`src/rtl/i2c_seq_pkg.sv`:
```
// Shared types and constants for the i2c_init_seq configuration-table sequencer.
// The DELAY state exists only when I2C_SEQ_DELAY_EN is defined.
package i2c_seq_pkg;

   typedef enum logic [3:0] {
      ST_IDLE  = 4'd0,
      ST_FETCH = 4'd1,
      ST_CHECK = 4'd2,
      ST_REQ   = 4'd3,
      ST_ACK   = 4'd4,
      ST_NEXT  = 4'd5,
      ST_DONE  = 4'd6,
      ST_ERR   = 4'd7
`ifdef I2C_SEQ_DELAY_EN
      ,
      ST_DELAY = 4'd8
`endif
   } seq_state_t;

   localparam logic [31:0] SEQ_END_WORD  = 32'hFFFF_FFFF;
   localparam logic [7:0]  SEQ_DELAY_TAG = 8'hFE;

   function automatic logic is_busy_state(input seq_state_t s);
      return !((s == ST_IDLE) || (s == ST_DONE) || (s == ST_ERR));
   endfunction

endpackage

```
`src/rtl/i2c_init_seq_sync2.sv`:
```
// Two-flop synchroniser bringing the slow configure_rdy flag into clk_24m.
module sync2 (
   input  logic clk,
   input  logic reset,
   input  logic d,
   output logic q
);

   logic meta_r;
   logic q_r;

   // synchroniser chain
   always_ff @(posedge clk) begin
      if (reset) begin
         meta_r <= 1'b0;
         q_r    <= 1'b0;
      end else begin
         meta_r <= d;
         q_r    <= meta_r;
      end
   end

   assign q = q_r;

endmodule

```
`src/rtl/i2c_init_seq.sv`:
```
// Walks a 32-bit configuration ROM and hands each word to the IIC configure block.
// Optional inline millisecond delays are enabled with the I2C_SEQ_DELAY_EN macro.
module i2c_init_seq
   import i2c_seq_pkg::*;
#(
   parameter int TABLE_DEPTH = 64,
   parameter int TIMEOUT_CYC = 240000,
   parameter int MS_CYC      = 24000
) (
   input  logic                           clk_24m,
   input  logic                           reset,
   input  logic                           go,
   output logic [$clog2(TABLE_DEPTH)-1:0] tbl_addr,
   input  logic [31:0]                    tbl_data,
   output logic                           configure_en,
   output logic [31:0]                    configure_data,
   input  logic                           configure_rdy,
   output logic                           busy,
   output logic                           done,
   output logic                           error,
   output logic [$clog2(TABLE_DEPTH)-1:0] err_idx
);

   localparam int AW = $clog2(TABLE_DEPTH);
   localparam logic [AW-1:0] LAST_IDX = AW'(TABLE_DEPTH - 1);
   localparam logic [31:0]   TMO_LAST = 32'(TIMEOUT_CYC - 1);

   seq_state_t    state_r, state_s;
   logic [AW-1:0] index_r, index_s;
   logic [31:0]   cnt_r, cnt_s;
   logic          en_r, en_s;
   logic [31:0]   data_r, data_s;
   logic          busy_r, busy_s;
   logic          done_r, done_s;
   logic          error_r, error_s;
   logic [AW-1:0] err_idx_r, err_idx_s;
   logic          rdy_s;

`ifdef I2C_SEQ_DELAY_EN
   function automatic logic [31:0] delay_cycles(input logic [15:0] ms);
      return 32'(ms) * 32'(MS_CYC);
   endfunction
`endif

   sync2 u_rdy_sync (
      .clk   (clk_24m),
      .reset (reset),
      .d     (configure_rdy),
      .q     (rdy_s)
   );

   // next-state and next-output logic; cnt_r is shared by timeout and delay
   always_comb begin
      state_s   = state_r;
      index_s   = index_r;
      cnt_s     = cnt_r;
      en_s      = en_r;
      data_s    = data_r;
      done_s    = done_r;
      error_s   = error_r;
      err_idx_s = err_idx_r;
      case (state_r)
         ST_IDLE, ST_DONE, ST_ERR: begin
            if (go) begin
               done_s  = 1'b0;
               error_s = 1'b0;
               index_s = '0;
               state_s = ST_FETCH;
            end else begin
               state_s = state_r;
            end
         end
         ST_FETCH: begin
            state_s = ST_CHECK;
         end
         ST_CHECK: begin
            data_s = tbl_data;
            cnt_s  = 32'd0;
            if (tbl_data == SEQ_END_WORD) begin
               done_s  = 1'b1;
               state_s = ST_DONE;
`ifdef I2C_SEQ_DELAY_EN
            end else if (tbl_data[31:24] == SEQ_DELAY_TAG) begin
               cnt_s   = delay_cycles(tbl_data[15:0]);
               state_s = ST_DELAY;
`endif
            end else begin
               state_s = ST_REQ;
            end
         end
         ST_REQ: begin
            // rdy falling while en is high means the configure block took the word
            if (en_r && !rdy_s) begin
               en_s    = 1'b0;
               cnt_s   = 32'd0;
               state_s = ST_ACK;
            end else if (cnt_r == TMO_LAST) begin
               en_s      = 1'b0;
               error_s   = 1'b1;
               err_idx_s = index_r;
               state_s   = ST_ERR;
            end else begin
               en_s  = en_r | rdy_s;
               cnt_s = cnt_r + 32'd1;
            end
         end
         ST_ACK: begin
            if (rdy_s) begin
               state_s = ST_NEXT;
            end else if (cnt_r == TMO_LAST) begin
               error_s   = 1'b1;
               err_idx_s = index_r;
               state_s   = ST_ERR;
            end else begin
               cnt_s = cnt_r + 32'd1;
            end
         end
`ifdef I2C_SEQ_DELAY_EN
         ST_DELAY: begin
            if (cnt_r == 32'd0) begin
               state_s = ST_NEXT;
            end else begin
               cnt_s = cnt_r - 32'd1;
            end
         end
`endif
         ST_NEXT: begin
            if (index_r == LAST_IDX) begin
               done_s  = 1'b1;
               state_s = ST_DONE;
            end else begin
               index_s = index_r + AW'(1);
               state_s = ST_FETCH;
            end
         end
         default: begin
            en_s    = 1'b0;
            state_s = ST_IDLE;
         end
      endcase
      busy_s = is_busy_state(state_s);
   end

   // state and output registers
   always_ff @(posedge clk_24m) begin
      if (reset) begin
         state_r   <= ST_IDLE;
         index_r   <= '0;
         cnt_r     <= 32'd0;
         en_r      <= 1'b0;
         data_r    <= 32'd0;
         busy_r    <= 1'b0;
         done_r    <= 1'b0;
         error_r   <= 1'b0;
         err_idx_r <= '0;
      end else begin
         state_r   <= state_s;
         index_r   <= index_s;
         cnt_r     <= cnt_s;
         en_r      <= en_s;
         data_r    <= data_s;
         busy_r    <= busy_s;
         done_r    <= done_s;
         error_r   <= error_s;
         err_idx_r <= err_idx_s;
      end
   end

   assign tbl_addr       = index_r;
   assign configure_en   = en_r;
   assign configure_data = data_r;
   assign busy           = busy_r;
   assign done           = done_r;
   assign error          = error_r;
   assign err_idx        = err_idx_r;

endmodule

```
`config.mk`:
```
export PLATFORM = ihp-sg13g2
export DESIGN_NAME = i2c_init_seq
export DESIGN_NICKNAME = d
export VERILOG_FILES = /design/src/rtl/i2c_seq_pkg.sv /design/src/rtl/i2c_init_seq_sync2.sv /design/src/rtl/i2c_init_seq.sv
export SDC_FILE = /design/constraint.sdc
export NUM_CORES = 1
export LEC_CHECK = 0
export ABC_AREA = 1
export BUFFER_PORTS_ARGS = -buffer_cell sg13g2_buf_2
export CORE_UTILIZATION = 30
export DETAILED_ROUTE_END_ITERATION = 16
export PLACE_DENSITY = 0.56
export REMOVE_ABC_BUFFERS = 1
export SYNTH_ARGS = -nofsm -noshare
export SYNTH_HDL_FRONTEND = slang
export SYNTH_HIERARCHICAL = 1
export SYNTH_SLANG_ARGS = --single-unit
```
`constraint.sdc`:
```
create_clock -name clk_24m -period 3.5 [get_ports clk_24m]
set_input_delay 0.175 -clock clk_24m [delete_from_list [all_inputs] [get_ports clk_24m]]
set_output_delay 0.175 -clock clk_24m [all_outputs]
set_load 0.01 [all_outputs]
```
==> results.json <==
{
  "status": "complete, but fails checks",
  "violations": "max-fanout violations",
  "cp_data_required_time_ns": 3.67,
  "p_leak_nw": 1010,
  "slew_headroom_pct": 86.72,
  "vias_per_cell": 5.294,
  "antenna_found_initial": 0,
  "clock-sinks": 85,
  "fin_cells": 722,
  "wirelength_mm": 14.96,
  "syn-instance-count": 523,
  "grt_pass1_wl_mm": 24.15,
  "ant_nets": 0,
  "routed-wl-metal3_mm": 7.203,
  "ys_types": 29,
  "fillers": 1634,
  "routed-via-count": 3822,
  "cts_tree": "done",
  "wl_metal2_mm": 7.627,
  "hpwl_mm": 12.19,
  "hold_class": "in2reg",
  "drive_gt1_share_pct": 15.79,
  "most-common-layout-cells": "inv_1, dfrbpq_1, tiehi, buf_2, a21oi_1",
  "synthTopCellsByArea": "dfrbpq_1, a21oi_1, o21ai_1",
  "rows": 42,
  "fin_nets": 749,
  "dieArea_um2": 38390,
  "cts_inserted_buffers": 17,
  "cts_setup_buffers": 0,
  "report.final.slew_viol_count": 0,
  "yosysTopAreaCellShare_pct": 53.60,
  "core_region_area_um2": 25450,
  "rsz0062_at_grt": "no",
  "arrival_ns": 2.14,
  "finalSetupViolations": 0,
  "critPathMaxFanout": 5,
  "placed_cells": 694,
  "finalClockSkew_ns": 0.006716,
  "cts_root_buf": "buf_8",
  "track_usage_pct": 5.346,
  "overflow": 0,
  "fmax_ghz": 0.5070,
  "area_growth_pct": 28.30,
  "setup_tns_ns": 0,
  "cap_violations": 0,
  "yosysWarnings": 4,
  "wl_per_cell_um": 20.72,
  "peakVddDrop_v": 0.002646,
  "die_w_um": 195.9,
  "cp-start-kind": "flop",
  "power.density_nw_per_um2": 264.2,
  "clk_latency_ns": 0.29,
  "hold_ws_ns": 0.02982,
  "clockBufferDepth": 2,
  "dr_wl_metal4_um": 128,
  "htreeDepth": 4,
  "clkTransAtPathRegs_ns": 0.03,
  "total_power_mw": 2.634,
  "endpoint_kind": "flop",
  "synthFlopType": "dfrbpq_1",
  "drtIter0Drc": 224,
  "synth_area_per_cell_um2": 14.86,
  "grt_max_degree": 17,
  "drc": 0,
  "yosysSeqAreaShare_pct": 53.60,
  "final_common_cell": "inv_1",
  "drv_fanout": 1,
  "fp.dieH_um": 195.9,
  "synth-seq-cells": 85,
  "syn_area_um2": 7769,
  "ctsResizeCount": 0,
  "seq_area_um2": 4164,
  "dr.pass1.iters": 4,
  "hold_viol_final": 0,
  "multi_input_area_um2": 2928,
  "yosys.area.top_type": "dfrbpq_1",
  "numPortBuffers": 83,
  "post-route-min-period_ns": 1.973,
  "tightest_slew_ns": 0.3330,
  "num_io_pins": 84,
  "floorplan.initialDensity_pct": 30.52,
  "min_period_over_period_pct": 56.36,
  "critPathKind": "reg2reg",
  "rrSetupSlack_ns": 1.53,
  "grt_pass1_vias": 3972,
  "cts_hold_buf": 0,
  "diodes": 0,
  "gp_congestion": 0.5626,
  "tap_cells": 0
}
[path summary, 6_finish.rpt]
kind | from | endpoint | cells past startpoint
hold reg to reg | u_rdy_sync/meta_r | u_rdy_sync/q | 2
setup / recovery | cnt_r[0] | cnt_r[31] | 11
setup reg to reg | cnt_r[0] | cnt_r[31] | 11
hold / removal | configure_rdy | u_rdy_sync/meta_r | 3
[per-layer routing]
metal / GRT usage [%] / part of all wire (%) / up-vias
Metal1: - / - / 2095
Metal2: 12.59 / 51 / 1679
Metal3: 9.142 / 48 / 48
Metal4: 0 / 0.86 / 0
Metal5: 0 / 0 / -
[flip-flops by register name (all words and copies together) (netlist names)]
signal             count
cnt_r                 32
configure_data        32
err_idx                6
tbl_addr               6
state_r                3
busy                   1
configure_en           1
done                   1
error                  1
u_rdy_sync/meta_r      1
u_rdy_sync/q           1
[power by group]
part           switching [mW]  internal [mW]  total, mW
registers              0.0195           1.40       1.42
logic                   0.136         0.0781      0.214
clock network           0.308          0.692       1.00
[area by class of cell]
type                            instances  share of cell area (%)
Sequential cell                        85                   41.77
Tie cell                               85                   6.189
Multi-Input combinational cell        323                   29.38
Clock inverter                         11                  0.6007
Timing Repair Buffer                  110                   9.519
Inverter                               91                   5.024
Clock buffer                           17                   7.517
[cells in the mapped netlist (4+ instances only)]
cell	instances
a21oi_1	74
nor3_1	22
nor2b_1	5
and2_1	4
nand4_1	17
nor2_1	36
buf_1	21
nand2_1	57
o21ai_1	57
nor3_2	5
nand3_1	15
nor4_1	7
a21o_1	4
inv_1	88
dfrbpq_1	85
[metrics by stage]
stage                     worst slack, ns  utilization [%]  area [um2]
final                               1.527            39.16        9968
after global routing                1.277            39.16        9968
after CTS                           1.538            39.16        9968
after detailed placement            1.544            35.99        9159
after global placement              1.605            35.99        9159
after floorplan                     1.632                -        8210
[worst max-delay path: stages (launching register included)]
cell      delay (ns)
dfrbpq_1        0.23
nand2_2         0.08
nor3_2          0.11
nand4_1         0.22
nor3_2          0.18
nand4_1         0.28
nor3_2          0.15
nand3_1         0.23
nor3_2          0.18
nand2_2         0.08
nand2b_2        0.03
nor2b_2         0.09
[logic make-up (layout without fill, tap and decap cells)]
| kind of cell | count (synthesis) | count (layout) | share of synthesized area [%] |
|---|---|---|---|
| buffers and inverters | 113 | 229 | 8.524 |
| other | 2 | 85 | 0.1868 |
| DFF | 85 | 85 | 53.60 |
| xor gates and xnor gates | 6 | 6 | 1.121 |
| and+or+nand+nor | 177 | 177 | 19.83 |
| AOI/OAI and AO/OA | 140 | 140 | 16.74 |
(Power assumes the default switching activity.)
